File: src/rtl/can_encoder.sv
// can_encoder: CAN transmit serialiser. Latches one standard or extended
// frame on tx_start and shifts it out on tx_bit, one bit per falling edge of
// sample_point. It adds the CRC-15, bit stuffing, the ACK check, EOF and
// intermission.
module can_encoder #(
    parameter int unsigned STUFF_LEN = 5,
    parameter int unsigned IFS_BITS  = 3,
    parameter int unsigned EOF_BITS  = 7
) (
    input  logic        clock,
    input  logic        reset,
    input  logic        sample_point,
    input  logic        rx_bit,
    input  logic        tx_start,
    input  logic [10:0] field_id_a,
    input  logic        field_ide,
    input  logic        field_rtr,
    input  logic [17:0] field_id_b,
    input  logic [3:0]  field_dlc,
    input  logic [63:0] field_data,
    output logic        tx_bit,
    output logic        tx_busy,
    output logic        tx_done,
    output logic        ack_error,
    output logic [14:0] field_crc
);

    // r_state names the field of the bit currently on tx_bit; S_START waits
    // for the first drive tick after an accepted tx_start.
    typedef enum logic [4:0] {
        S_IDLE, S_START, S_SOF, S_ID_A, S_SRR, S_IDE, S_ID_B, S_RTR, S_R1,
        S_R0, S_DLC, S_DATA, S_CRC, S_CRC_DELIM, S_ACK_SLOT, S_ACK_DELIM,
        S_EOF, S_IFS
    } state_t;

    localparam logic [3:0] LP_STUFF    = 4'(STUFF_LEN);
    localparam logic [5:0] LP_EOF_LAST = 6'(EOF_BITS - 1);
    localparam logic [5:0] LP_IFS_LAST = 6'(IFS_BITS - 1);

    state_t      r_state;
    state_t      w_nxt_state;
    logic [5:0]  r_cnt;
    logic [5:0]  w_nxt_cnt;
    logic        w_done;

    logic        r_sp_q;
    logic        r_tx_bit;
    logic        r_done;
    logic        r_ack_err;
    logic [14:0] r_crc;
    logic [3:0]  r_run;

    logic [10:0] r_id_a;
    logic        r_ide;
    logic        r_rtr;
    logic [17:0] r_id_b;
    logic [3:0]  r_dlc;
    logic [63:0] r_data;

    logic        w_drive_tick;
    logic        w_sample_tick;
    logic [6:0]  w_len_bits;
    logic [5:0]  w_data_last;
    logic        w_in_stuff;
    logic        w_stuff;
    logic        w_field_bit;
    logic        w_crc_fb;
    logic [14:0] w_crc_next;

    assign w_drive_tick  = r_sp_q & ~sample_point;
    assign w_sample_tick = ~r_sp_q & sample_point;

    // Data field length in bits: 8*min(dlc,8), none for a remote frame.
    assign w_len_bits  = r_rtr ? 7'd0 :
                         (r_dlc[3] ? 7'd64 : {1'b0, r_dlc[2:0], 3'b000});
    assign w_data_last = w_len_bits[5:0] - 6'd1;

    // The run counter includes the bit just sent (r_tx_bit) and stuff bits.
    assign w_in_stuff = (r_state >= S_SOF) && (r_state <= S_CRC);
    assign w_stuff    = w_in_stuff && (r_run == LP_STUFF);

    assign w_crc_fb   = w_field_bit ^ r_crc[14];
    assign w_crc_next = {r_crc[13:0], 1'b0} ^ (w_crc_fb ? 15'h4599 : 15'h0000);

    assign tx_bit    = r_tx_bit;
    assign tx_busy   = (r_state != S_IDLE);
    assign tx_done   = r_done;
    assign ack_error = r_ack_err;
    assign field_crc = r_crc;

    // State register.
    always_ff @(posedge clock) begin
        if (reset) begin
            r_state <= S_IDLE;
            r_cnt   <= '0;
        end else begin
            r_state <= w_nxt_state;
            r_cnt   <= w_nxt_cnt;
        end
    end

    // Next field/bit index; a stuff bit holds the current position.
    always_comb begin
        w_nxt_state = r_state;
        w_nxt_cnt   = r_cnt;
        w_done      = 1'b0;
        if (r_state == S_IDLE) begin
            if (tx_start) begin
                w_nxt_state = S_START;
                w_nxt_cnt   = '0;
            end
        end else if (w_drive_tick && !w_stuff) begin
            w_nxt_cnt = r_cnt + 6'd1;
            case (r_state)
                S_START:     begin w_nxt_state = S_SOF;  w_nxt_cnt = '0; end
                S_SOF:       begin w_nxt_state = S_ID_A; w_nxt_cnt = '0; end
                S_ID_A: begin
                    if (r_cnt == 6'd10) begin
                        w_nxt_state = r_ide ? S_SRR : S_RTR;
                        w_nxt_cnt   = '0;
                    end
                end
                S_SRR:       begin w_nxt_state = S_IDE;  w_nxt_cnt = '0; end
                S_IDE: begin
                    w_nxt_state = r_ide ? S_ID_B : S_R0;
                    w_nxt_cnt   = '0;
                end
                S_ID_B: begin
                    if (r_cnt == 6'd17) begin
                        w_nxt_state = S_RTR;
                        w_nxt_cnt   = '0;
                    end
                end
                S_RTR: begin
                    w_nxt_state = r_ide ? S_R1 : S_IDE;
                    w_nxt_cnt   = '0;
                end
                S_R1:        begin w_nxt_state = S_R0;   w_nxt_cnt = '0; end
                S_R0:        begin w_nxt_state = S_DLC;  w_nxt_cnt = '0; end
                S_DLC: begin
                    if (r_cnt == 6'd3) begin
                        w_nxt_state = (w_len_bits == 7'd0) ? S_CRC : S_DATA;
                        w_nxt_cnt   = '0;
                    end
                end
                S_DATA: begin
                    if (r_cnt == w_data_last) begin
                        w_nxt_state = S_CRC;
                        w_nxt_cnt   = '0;
                    end
                end
                S_CRC: begin
                    if (r_cnt == 6'd14) begin
                        w_nxt_state = S_CRC_DELIM;
                        w_nxt_cnt   = '0;
                    end
                end
                S_CRC_DELIM: begin w_nxt_state = S_ACK_SLOT;  w_nxt_cnt = '0; end
                S_ACK_SLOT:  begin w_nxt_state = S_ACK_DELIM; w_nxt_cnt = '0; end
                S_ACK_DELIM: begin w_nxt_state = S_EOF;       w_nxt_cnt = '0; end
                S_EOF: begin
                    if (r_cnt == LP_EOF_LAST) begin
                        w_nxt_state = S_IFS;
                        w_nxt_cnt   = '0;
                    end
                end
                S_IFS: begin
                    if (r_cnt == LP_IFS_LAST) begin
                        w_nxt_state = S_IDLE;
                        w_nxt_cnt   = '0;
                        w_done      = 1'b1;
                    end
                end
                default: begin
                    w_nxt_state = S_IDLE;
                    w_nxt_cnt   = '0;
                end
            endcase
        end
    end

    // Unstuffed value of the bit at the next position.
    always_comb begin
        w_field_bit = 1'b1;
        case (w_nxt_state)
            S_SOF:  w_field_bit = 1'b0;
            S_ID_A: w_field_bit = r_id_a[4'd10 - w_nxt_cnt[3:0]];
            S_SRR:  w_field_bit = 1'b1;
            S_IDE:  w_field_bit = r_ide;
            S_ID_B: w_field_bit = r_id_b[5'd17 - w_nxt_cnt[4:0]];
            S_RTR:  w_field_bit = r_rtr;
            S_R1:   w_field_bit = 1'b0;
            S_R0:   w_field_bit = 1'b0;
            S_DLC:  w_field_bit = r_dlc[2'd3 - w_nxt_cnt[1:0]];
            S_DATA: w_field_bit = r_data[6'd63 - w_nxt_cnt];
            S_CRC:  w_field_bit = r_crc[4'd14 - w_nxt_cnt[3:0]];
            default: w_field_bit = 1'b1;
        endcase
    end

    // Edge detect, frame latch, serial output, CRC, stuff run and pulses.
    always_ff @(posedge clock) begin
        if (reset) begin
            r_sp_q    <= 1'b0;
            r_tx_bit  <= 1'b1;
            r_done    <= 1'b0;
            r_ack_err <= 1'b0;
            r_crc     <= '0;
            r_run     <= '0;
            r_id_a    <= '0;
            r_ide     <= 1'b0;
            r_rtr     <= 1'b0;
            r_id_b    <= '0;
            r_dlc     <= '0;
            r_data    <= '0;
        end else begin
            r_sp_q    <= sample_point;
            r_done    <= w_done;
            r_ack_err <= w_sample_tick && (r_state == S_ACK_SLOT) && rx_bit;
            if (r_state == S_IDLE && tx_start) begin
                r_id_a <= field_id_a;
                r_ide  <= field_ide;
                r_rtr  <= field_rtr;
                r_id_b <= field_id_b;
                r_dlc  <= field_dlc;
                r_data <= field_data;
                r_crc  <= '0;
                r_run  <= '0;
            end else if (w_drive_tick && r_state != S_IDLE) begin
                if (w_stuff) begin
                    r_tx_bit <= ~r_tx_bit;
                    r_run    <= 4'd1;
                end else begin
                    r_tx_bit <= w_field_bit;
                    r_run    <= (w_field_bit == r_tx_bit) ? r_run + 4'd1 : 4'd1;
                    if (w_nxt_state >= S_SOF && w_nxt_state <= S_DATA)
                        r_crc <= w_crc_next;
                end
            end
        end
    end

endmodule

File: config.mk
export PLATFORM = asap7
export DESIGN_NAME = can_encoder
export DESIGN_NICKNAME = d
export VERILOG_FILES = /design/src/rtl/can_encoder.sv
export SDC_FILE = /design/constraint.sdc
export NUM_CORES = 1
export LEC_CHECK = 0
export ABC_AREA = 1
export BUFFER_PORTS_ARGS = -buffer_cell BUFx2_ASAP7_75t_R
export CORE_MARGIN = 1
export CORE_UTILIZATION = 62
export CORNER = TC
export CTS_BUF_LIST = BUFx4_ASAP7_75t_R BUFx8_ASAP7_75t_R
export CTS_CLUSTER_SIZE = 10
export DETAILED_ROUTE_END_ITERATION = 10
export PLACE_DENSITY = 0.85
export SLEW_MARGIN = 20
export SYNTH_ARGS = -nofsm -noshare
export SYNTH_HDL_FRONTEND = slang
export SYNTH_SLANG_ARGS = --single-unit
File: constraint.sdc
# times in ps, capacitances in fF
create_clock -name clock -period 1900 [get_ports clock]
set_input_delay 570 -clock clock [delete_from_list [all_inputs] [get_ports clock]]
set_output_delay 570 -clock clock [all_outputs]
set_load 1 [all_outputs]
Yosys cells after proc, flatten, opt, wreduce, memory -nomap -nowiden:

Index checks and enable logic that the tools add are counted.

* register bits after elaboration: 133
* output and inout bits: 19

* $add $sub $neg: 8
* $lt $le $gt $ge: 9
* equal/unequal tests: 36
* mux-type cells: 44
* bitwise logic cells: 11
* reduce and logical (&&, ||, !) cells: 17

Operators with widths (number)
* one-hot mux 5 bit (17 select lines): 1
* == test 5 x 4 -> 1 bit, second input constant: 13
* 2-to-1 mux 6 bit: 10
* 2-to-1 mux 5 bit: 10
* one-hot mux 6 bit (7 select lines): 1
* == test 5 x 3 -> 1 bit, second input constant: 7
* == test 5 x 2 -> 1 bit, second input constant: 4
* 2-to-1 mux 4 bit: 4
* 2-to-1 mux 15 bit: 1
* bitwise XOR 15 bit: 1
* 2-to-1 mux 7 bit: 2
* == test 6 x 2 -> 1 bit, second input constant: 2
* == test 6 x 4 -> 1 bit, second input constant: 2
* == test 5 bit, second input constant: 2
* greater-or-equal comparator 5 x 2 -> 1 bit, second input constant: 2
* <= comparator 5 x 4 -> 1 bit, second input constant: 2
* less-than comparator 4 x 5 -> 1 bit, second input constant: 2
* binary-select mux 1 bit (select 4 bit): 2
* logical AND 1 bit: 8
* one-hot mux 1 bit (8 select lines): 1
* subtractor 4 bit, first input constant: 2
* logical NOT 7 bit: 1
* less-than comparator 6 x 7 -> 1 bit, second input constant: 1
* 2-to-1 mux 1 bit: 7
* other kinds (30): 37

Logic depth before layout (Yosys ltp):

Gate-level depths: netlist (run 1).

* depth in word-level cells: 15
* depth in mapped cells: 24
* depth with buffers taken out: 22

Worst setup path before layout (run 1):

OpenSTA, ideal clock, no wires.

* path kind: input-to-reg
* from: input sample_point
* to: register r_crc[0], in the netlist field_crc[0]
* data arrival time: 986.3 ps
* data required time: 1881.8 ps
* slack: 895.5 ps
* cell stages on the path: 18
* path buffers: 1
* cells stage by stage: NOR2x1 > OAI21x1 > AOI21x1 > AO22x1 > OAI21x1 > NAND2x1 > BUFx6f > NAND2x1 > XOR2x2 > AOI21x1 > OAI21x1 > INVx1 > NOR2x1 > NAND2x2 > OAI21x1 > NAND2x2 > INVx1 > OA21x2

* cells in the longest elaborated chain, start to end: 12

Ends and longest elaborated chain
* start, declared: line 12 `input logic sample_point,`
* NOT 1 bit *: line 70 `assign w_drive_tick = r_sp_q & ~sample_point;`
* bitwise AND 1 bit *: line 70
* logical AND 1 bit: line 112 `end else if (w_drive_tick && !w_stuff) begin`
* 2-to-1 mux 6 bit: line 112
* 2-to-1 mux 6 bit: line 107 `if (r_state == S_IDLE) begin`
* subtractor 6 bit (tied with other cells): line 195 `S_DATA: w_field_bit = r_data[6'd63 - w_nxt_cnt];`
* binary-select mux 1 bit (select 6 bit) (tied with other cells): line 195
* 2-to-1 mux 1 bit, on equally long branches
* one-hot mux 1 bit (8 select lines): line 185 `case (w_nxt_state)`
* bitwise XOR 1 bit: line 82 `assign w_crc_fb = w_field_bit ^ r_crc[14];`
* 2-to-1 mux 15 bit: line 83 `assign w_crc_next = {r_crc[13:0], 1'b0} ^ (w_crc_fb ? 15'h4599 : 15'h0000);`
* bitwise XOR 15 bit: line 83
* end signal, assigned: line 237 `r_crc <= w_crc_next;`
* end, declared: line 50 `logic [14:0] r_crc;`

Mark *: on every way between the ends. The rest lies on a longest branch, timed or not. The select of a mux whose other input is x is not followed.
A chain may end at the register's enable or synchronous reset.

Final worst setup path (run 1):

* from: input sample_point
* to: register r_crc[3], in the netlist field_crc[3]

The elaborated chain is that of the path after synthesis.

==> impl_results.md, run 1 <==
* Status: finished, final reports clean
* DR WL/cell at 2.02 µm
* I/O Buffers at 122
* Yosys reg bits at 133
* Routability cong. at 0.581
* Row count at 56
* Vias in the first global route at 10000
* Area Growth Syn to Fin at 8.61%
* H-Tree Depth at 4
* TritonCTS Buffers at 17
* Largest net degree at the start of global routing at 82
* Total Wirelength at 2950 µm
* First-pass GRT wire length at 4760 µm
* CP Cell Sequence: BUFx2 -> NOR2x1 -> OAI21x1 -> AOI21x1 -> AO22x1 -> OAI21x1 -> NAND2x1 -> NOR2x1 -> NOR2x1 -> OAI21x1 -> INVx1 -> OAI21x1 -> AOI21x1 -> OAI21x1 -> NAND2x2 -> OAI21x1 -> NAND2x2 -> AOI21x1 -> AOI21x1
* Worst Path Required at 1962 ps
* R2r setup slk at 1079 ps
* CP max-delay cell: NOR2x1
* Synthesized area at 145 µm²
* Reg2reg start: r_state[4]$_SDFF_PP0_
* Via-per-instance ratio at 7.27
* Top post-synthesis cells by area: DFFHQNx1 27%, NAND2x1 13%, OA21x2 13%, AOI21x1 9.2%, OAI21x1 7.2%
* Top cell type's share of synthesized area at 0.268
* Post-synth ARST share at 0
* DRC violations left at 0
* Starting density of the core at 0.629
* Crit path max fanout at 12
* Yosys cell types at 35
* # diodes at 0
* Final #Nets at 1443
* Hold Path Sink: r_data[33]$_SDFFE_PP0P_
* Worst path max stage delay at 101 ps
* Antenna-violating nets left at 0
* Final Max Tran Viols at 0
* Root buffer cell: BUFx4
* RR Endpoint: field_crc[0]$_SDFFE_PP0P_
* Hold Vio Cnt, Final at 0
* Synthesis warning total at 1
* Detailed-route via count at 10600
* RSZ-0062 raised after global routing: no
* Post-Syn Nets at 1371
* Hold path depth at 1
* Dpl hpwl at 2180 µm
* Initial DRT Pass Iterations at 4
* CTS clock-pin slew for the worst setup and hold paths at 18 ps
* CP endpoint kind: register
* Main synth FF type: DFFHQNx1
* P per Cell Area at 1430 nW/µm²
* Die width at 17.3 µm
* Setup TNS at 0 ps
* Initial DRC Count at 163
* Pleak at 142 nW
* Hold_ws at 55.3 ps
* Period utilization at 0.591
* Hold buffer count at CTS at 0
* Peak supply drop at 0.672 mV
* Height of the die at 17.3 µm
* CP most frequent cell: OAI21x1
* Clk Latency, worst-skew pair at 82 ps
* Share of layout cells above drive strength 1 at 0.314
* Tot GR Track Use at 0.121
* HP Start: r_data[33]$_SDFFE_PP0P_
* # resized after CTS at 0
* Clock sink count at 133
* Mapped Cells at 1267
* Setup CP Type: primary input to register
* Max-cap violations at 0
* Post-CTS Setup Inserts at 0
* Grt ovf at 0
* Die area at 299 µm²
* Avg Cell Area, Syn at 0.114 µm²
* Synth area leader: DFFHQNx1
* Min cycle time layout at 1124 ps
* Fmax at 0.890 GHz
* R2r worst-path depth at 21
* Top Ports at 123
* Worst EP arrival at 1185 ps
* Sequential share of the synthesized area at 0.268
* Most common cell after layout, fill and taps aside: NAND2x1
* Startpoint Class: primary input
* Max transition margin at 0.256
* Most frequent cells in the layout: 216 x NAND2x1, 185 x OA21x2, 171 x INVx1
* Worst Tran Pin Value at 238 ps
* # setup viols final at 0
* CTS Buffer Depth at 2
* Final Skew at 6.57 ps
* Hold crit path type: register to register
* Core Area at 230 µm²
* CTS tree: built
[sequential cells by signal, summed over array words and instances (netlist names), 4 cells and up]
| signal | cells |
|---|---|
| r_data | 64 |
| r_id_b | 18 |
| field_crc | 15 |
| r_id_a | 11 |
| r_cnt | 6 |
| r_state | 5 |
| r_dlc | 4 |
| r_run | 4 |
[Yosys cell counts, types with 6 or more instances]
cell        n
BUFx3      11
NAND2x1   216
BUFx2      49
OAI21x1    89
NOR2x1    113
OA21x2    185
AND3x1     16
AOI21x1   114
INVx1     172
OA211x2    19
OR2x2       6
AO21x1     17
XOR2x2      9
NOR3x1      7
NAND3x1    30
BUFx6f     13
AOI22x1     6
DFFHQNx1  133
AND2x2     21
[metal layers]
| metal | GRT usage | up-vias | wire length [µm] |
|---|---|---|---|
| M7 | 0 | - | 0 |
| M3 | 0.250 | 607 | 1500 |
| M1 | - | 4236 | - |
| M5 | 0.0279 | 0 | 68 |
| M2 | 0.276 | 5724 | 1070 |
| M6 | 0 | 0 | 0 |
| M4 | 0.0320 | 69 | 313 |
[stage by stage]
step | setup WS [ps] | area (µm²) | std cells | power (mW) | utilization
floorplan | 895 | 145 | 1267 | 0.143 | -
global placement | 718 | 151 | 1430 | 0.150 | 0.654
detailed placement | 706 | 151 | 1430 | 0.150 | 0.654
CTS | 787 | 157 | 1462 | 0.225 | 0.680
global route | 755 | 157 | 1464 | 0.231 | 0.683
finish | 776 | 157 | 1464 | 0.225 | 0.683
[worst max path at each step]
stage,endpoint,from,cells past startpoint,slack [ps]
floorplan,field_crc[0]$_SDFFE_PP0P_,sample_point,18,895
global placement,field_crc[0]$_SDFFE_PP0P_,tx_start,20,718
detailed placement,field_crc[3]$_SDFFE_PP0P_,sample_point,19,706
CTS,field_crc[3]$_SDFFE_PP0P_,sample_point,19,787
global route,field_crc[3]$_SDFFE_PP0P_,sample_point,19,755
finish,field_crc[3]$_SDFFE_PP0P_,sample_point,19,776
[cells by family (layout without fill, tap and decap cells)]
family                    after synthesis  in the layout  synth area share
buffers and inverters                 257            342             0.105
AOI/OAI and AO/OA                     437            437             0.332
and+or+nand+nor                       426            426             0.280
DFF                                   133            133             0.268
xor gates and xnor gates               14             14            0.0155
[power by group]
group          switching (mW)  internal (mW)
Combinational          0.0269         0.0246
Clock                  0.0405         0.0364
Sequential            0.00401         0.0926
Total                  0.0715          0.154
[worst max-delay path: cells and delay by family]
family / cells / cell delay, ps
AND/OR/NAND/NOR: 6 / 302
AO/OA/AOI/OAI: 11 / 272
buffers and inverters: 2 / 32
[layout make-up]
cell class,instances,area (µm²)
Multi-Input combinational cell,877,90.8
Fill cell,1213,72.9
Sequential cell,133,38.8
Timing Repair Buffer,132,10.3
Inverter,178,7.98
Tap cell,112,3.27
Clock buffer,18,3.08
Clock inverter,14,3.08
Note: power is estimated with default switching activity, not from simulation.
==> run 2: changes to the inputs <==
- ABC_AREA: 1 -> 0
- CORE_UTILIZATION: 62 -> 54
- PLACE_DENSITY: 0.85 -> 0.8
- clock period: 1900 -> 920 ps (I/O delays scaled with it)
==> impl_results.md, run 2 <==
* Share of layout cells above drive strength 1 at 0.400 (+0.0858)
* Avg Cell Area, Syn at 0.124 µm² (+8.5%)
* Grt ovf at 0 (unchanged)
* Hold Vio Cnt, Final at 0 (unchanged)
* Hold_ws at 73.8 ps (+18.5 ps)
* Hold path depth at 1 (unchanged)
* Area Growth Syn to Fin at 10.9%
* Dpl hpwl at 1890 µm (-13%)
* Die area at 279 µm² (-6.7%)
* Final Cell Area at 129 µm² (-18%)
* Antenna-violating nets left at 0 (unchanged)
* Main synth FF type: DFFHQNx1
* Adder-Cell Fraction of Synth Area at 0 (unchanged)
* First-pass GRT wire length at 4070 µm (-14%)
* Yosys reg bits at 133 (unchanged)
* Most common cell after layout, fill and taps aside: NAND2x1
* Height of the die at 16.7 µm (-3.4%)
* Routed wl M3 at 1290 µm (-14%)
* TritonCTS Buffers at 17 (unchanged)
* Core Area at 213 µm² (-7.3%)
* Final Non-Filler Cells at 1130 (-23%)
* Synthesized area at 117 µm² (-19%)
* Synthesis warning total at 1 (unchanged)
* Vias in the first global route at 8212 (-18%)
* Final #Nets at 1113 (-23%)
* Compound-Gate Fraction of Synth Area at 0.289 (-0.0428)
* Setup CP Type: primary input to register
* Initial DRT Pass Iterations at 4 (unchanged)
* Via-per-instance ratio at 8.12 (+12%)
* Total Wirelength at 2600 µm (-12%)
* CP endpoint kind: register
* Switching pwr at 0.130 mW (+82%)
* # resized after CTS at 0 (unchanged)
* Period utilization at 0.804
* Startpoint Class: primary input
* Hold crit path type: register to register
* Sw Share at 0.295 (-0.0221)
* # diodes at 0 (unchanged)
* Min cycle time layout at 739 ps
* Max reg flops at 64 (unchanged)
* Largest net degree at the start of global routing at 172 (+110%)
* R2r worst-path depth at 14 (-33%)
* Pleak at 118 nW (-17%)
* DRC violations left at 0 (unchanged)
* Hold buffer count at CTS at 0 (unchanged)
* Fmax at 1.35 GHz
* Setup TNS at 0 ps (unchanged)
* Clock sink count at 133 (unchanged)
* WL M4 at 286 µm (-8.6%)
* Routability cong. at 0.593 (+2.0%)
* Max-cap violations at 0 (unchanged)
* CTS Buffer Depth at 2 (unchanged)
* Crit path max fanout at 31 (+19)
* CTS tree: built
* Yosys cell types at 42 (+20%)
* Xor/xnor share of the synthesized area at 0.0124 (-0.00312)
* Simple-gate share of the synthesized area at 0.285 (+0.00532)
* Post-CTS Setup Inserts at 0 (unchanged)
* Combinational share of power at 0.194 (-0.035)
* Reg2reg start: r_state[0]$_SDFF_PP0_
* Most flops, register: r_data
* Sequential share of the synthesized area at 0.333 (+0.0648)
* Post-Syn Nets at 1044 (-24%)
* DR WL/cell at 2.30 µm (+14%)
* Most frequent cells in the layout: 139 x NAND2x1, 137 x OA211x2, 133 x DFFHQNx1
* Synth area leader: DFFHQNx1
* Max transition margin at 0.357 (+0.101)
* Post-synth top cells: 139 x NAND2x1, 137 x OA211x2, 133 x DFFHQNx1, 69 x INVx1, 65 x AO21x1
* Worst EP arrival at 800 ps (-385 ps)
* Hold Path Sink: ack_error$_SDFF_PP0_
* Starting density of the core at 0.547 (-0.0825)
* # setup viols final at 0 (unchanged)
* Internal Power at 0.310 mW (+100%)
* I/O Buffers at 122 (unchanged)
* HP Start: r_sp_q$_SDFF_PP0_
* Die width at 16.7 µm (-3.4%)
* Worst Tran Pin Value at 206 ps (-32.3 ps)
* Peak supply drop at 1.23 mV (+83%)
* Mapped Cells at 940 (-26%)
* Final core utilization at 0.606 (-0.0771)
* Status: finished, final reports clean
* Dpl cell area at 123 µm² (-18%)
* RR Endpoint: field_crc[7]$_SDFFE_PP0P_
* Clk Latency, worst-skew pair at 80 ps (about the same)
* Flop pwr share at 0.462 (+0.033)
* Tot GR Track Use at 0.111 (-0.00975)
* Row count at 54 (-3.6%)
* Clock power frac at 0.344 (+0.002)
* CTS clock-pin slew for the worst setup and hold paths at 19 ps (about the same)
* Main combinational cell family by area after synthesis: compound AO/OA/AOI/OAI gates
* Post-synth ARST share at 0 (unchanged)
* M2 WL at 958 µm (-11%)
* P per Cell Area at 3410 nW/µm² (+140%)
* Final Skew at 6.52 ps (-0.0463 ps)
* Final Max Tran Viols at 0 (unchanged)
* Initial DRC Count at 230 (+41%)
* Top cell type's share of synthesized area at 0.333 (+0.0648)
* RSZ-0062 raised after global routing: no
* R2r setup slk at 188 ps (-890 ps)
* Top post-synthesis cells by area: DFFHQNx1 33%, OA211x2 14%, NAND2x1 10%, AO21x1 4.9%, BUFx2 4.0%
* Worst Path Required at 981 ps (-981 ps)
* Root buffer cell: BUFx4
* Cell with the most instances after synthesis: NAND2x1
* H-Tree Depth at 4 (unchanged)
* Cell total after placement at 1096 (-23%)
* Detailed-route via count at 9174 (-14%)
* Top Ports at 123 (unchanged)
-- run 2: changes by cell type after synthesis, sizes merged, moves of 47 or more --
cell	change
INV	-108
OA21	-163
AO21	+47
NAND2	-81
NOR2	-99
OA211	+118
OAI21	-75
AOI21	-102
-- run 2: per-layer routing --
layer | part of all wire | GRT usage | vias to the layer above
M4 | 0.11 | 0.0313 | 83
M3 | 0.50 | 0.221 | 633
M2 | 0.37 | 0.263 | 4906
M1 | - | - | 3552
M7 | 0 | 0 | -
M6 | 0 | 0 | 0
M5 | 0.027 | 0.0260 | 0
-- run 2: worst max-delay path by stage --
| stage | from | endpoint | slack, ps | cells after the start |
|---|---|---|---|---|
| 4_1_cts | sample_point | field_crc[0]$_SDFFE_PP0P_ | 198 | 13 |
| 2_1_floorplan | sample_point | field_crc[3]$_SDFFE_PP0P_ | 218 | 14 |
| 6_report | sample_point | field_crc[7]$_SDFFE_PP0P_ | 181 | 14 |
| 5_1_grt | sample_point | field_crc[4]$_SDFFE_PP0P_ | 174 | 14 |
| 3_5_place_dp | sample_point | field_crc[7]$_SDFFE_PP0P_ | 116 | 14 |
| 3_3_place_gp | sample_point | field_crc[7]$_SDFFE_PP0P_ | 121 | 13 |
-- run 2: logic make-up after synthesis --
logic type	count (synthesis)
and+or+nand+nor	355
AOI/OAI and AO/OA	293
buffers and inverters	150
DFF	133
xor gates and xnor gates	9
-- run 2: area by class of cell --
type | instances | area [µm²]
Fill cell | 1124 | 84.0
Multi-Input combinational cell | 657 | 68.4
Sequential cell | 133 | 38.8
Timing Repair Buffer | 130 | 10.5
Tap cell | 108 | 3.15
Inverter | 70 | 3.09
Clock buffer | 18 | 3.08
Clock inverter | 14 | 2.29
-- run 2: metrics by stage --
step	power, mW	setup slack [ps]
5_1_grt	0.451	174
2_1_floorplan	0.278	218
4_1_cts	0.439	198
6_report	0.441	181
3_5_place_dp	0.292	116
3_3_place_gp	0.292	121
-- run 2: power groups by stage --
| stage | combinational, mW | sequential (mW) | clock, mW |
|---|---|---|---|
| 2_1_floorplan | 0.0715 | 0.207 | 0 |
| 3_3_place_gp | 0.0819 | 0.210 | 0 |
| 3_5_place_dp | 0.0825 | 0.210 | 0 |
| 4_1_cts | 0.0830 | 0.204 | 0.152 |
| 5_1_grt | 0.0895 | 0.204 | 0.158 |
| 6_report | 0.0854 | 0.204 | 0.151 |
-- run 2: critical path: stages --
cell	delay [ps]
BUFx2	21
NOR2x1	22
OA21x2	51
AO21x1	36
OR3x1	63
BUFx6f	47
AO221x1	38
AO221x1	28
OA211x2	30
AO211x2	24
AND4x1	44
AND3x1	45
OR4x1	25
AND4x1	30
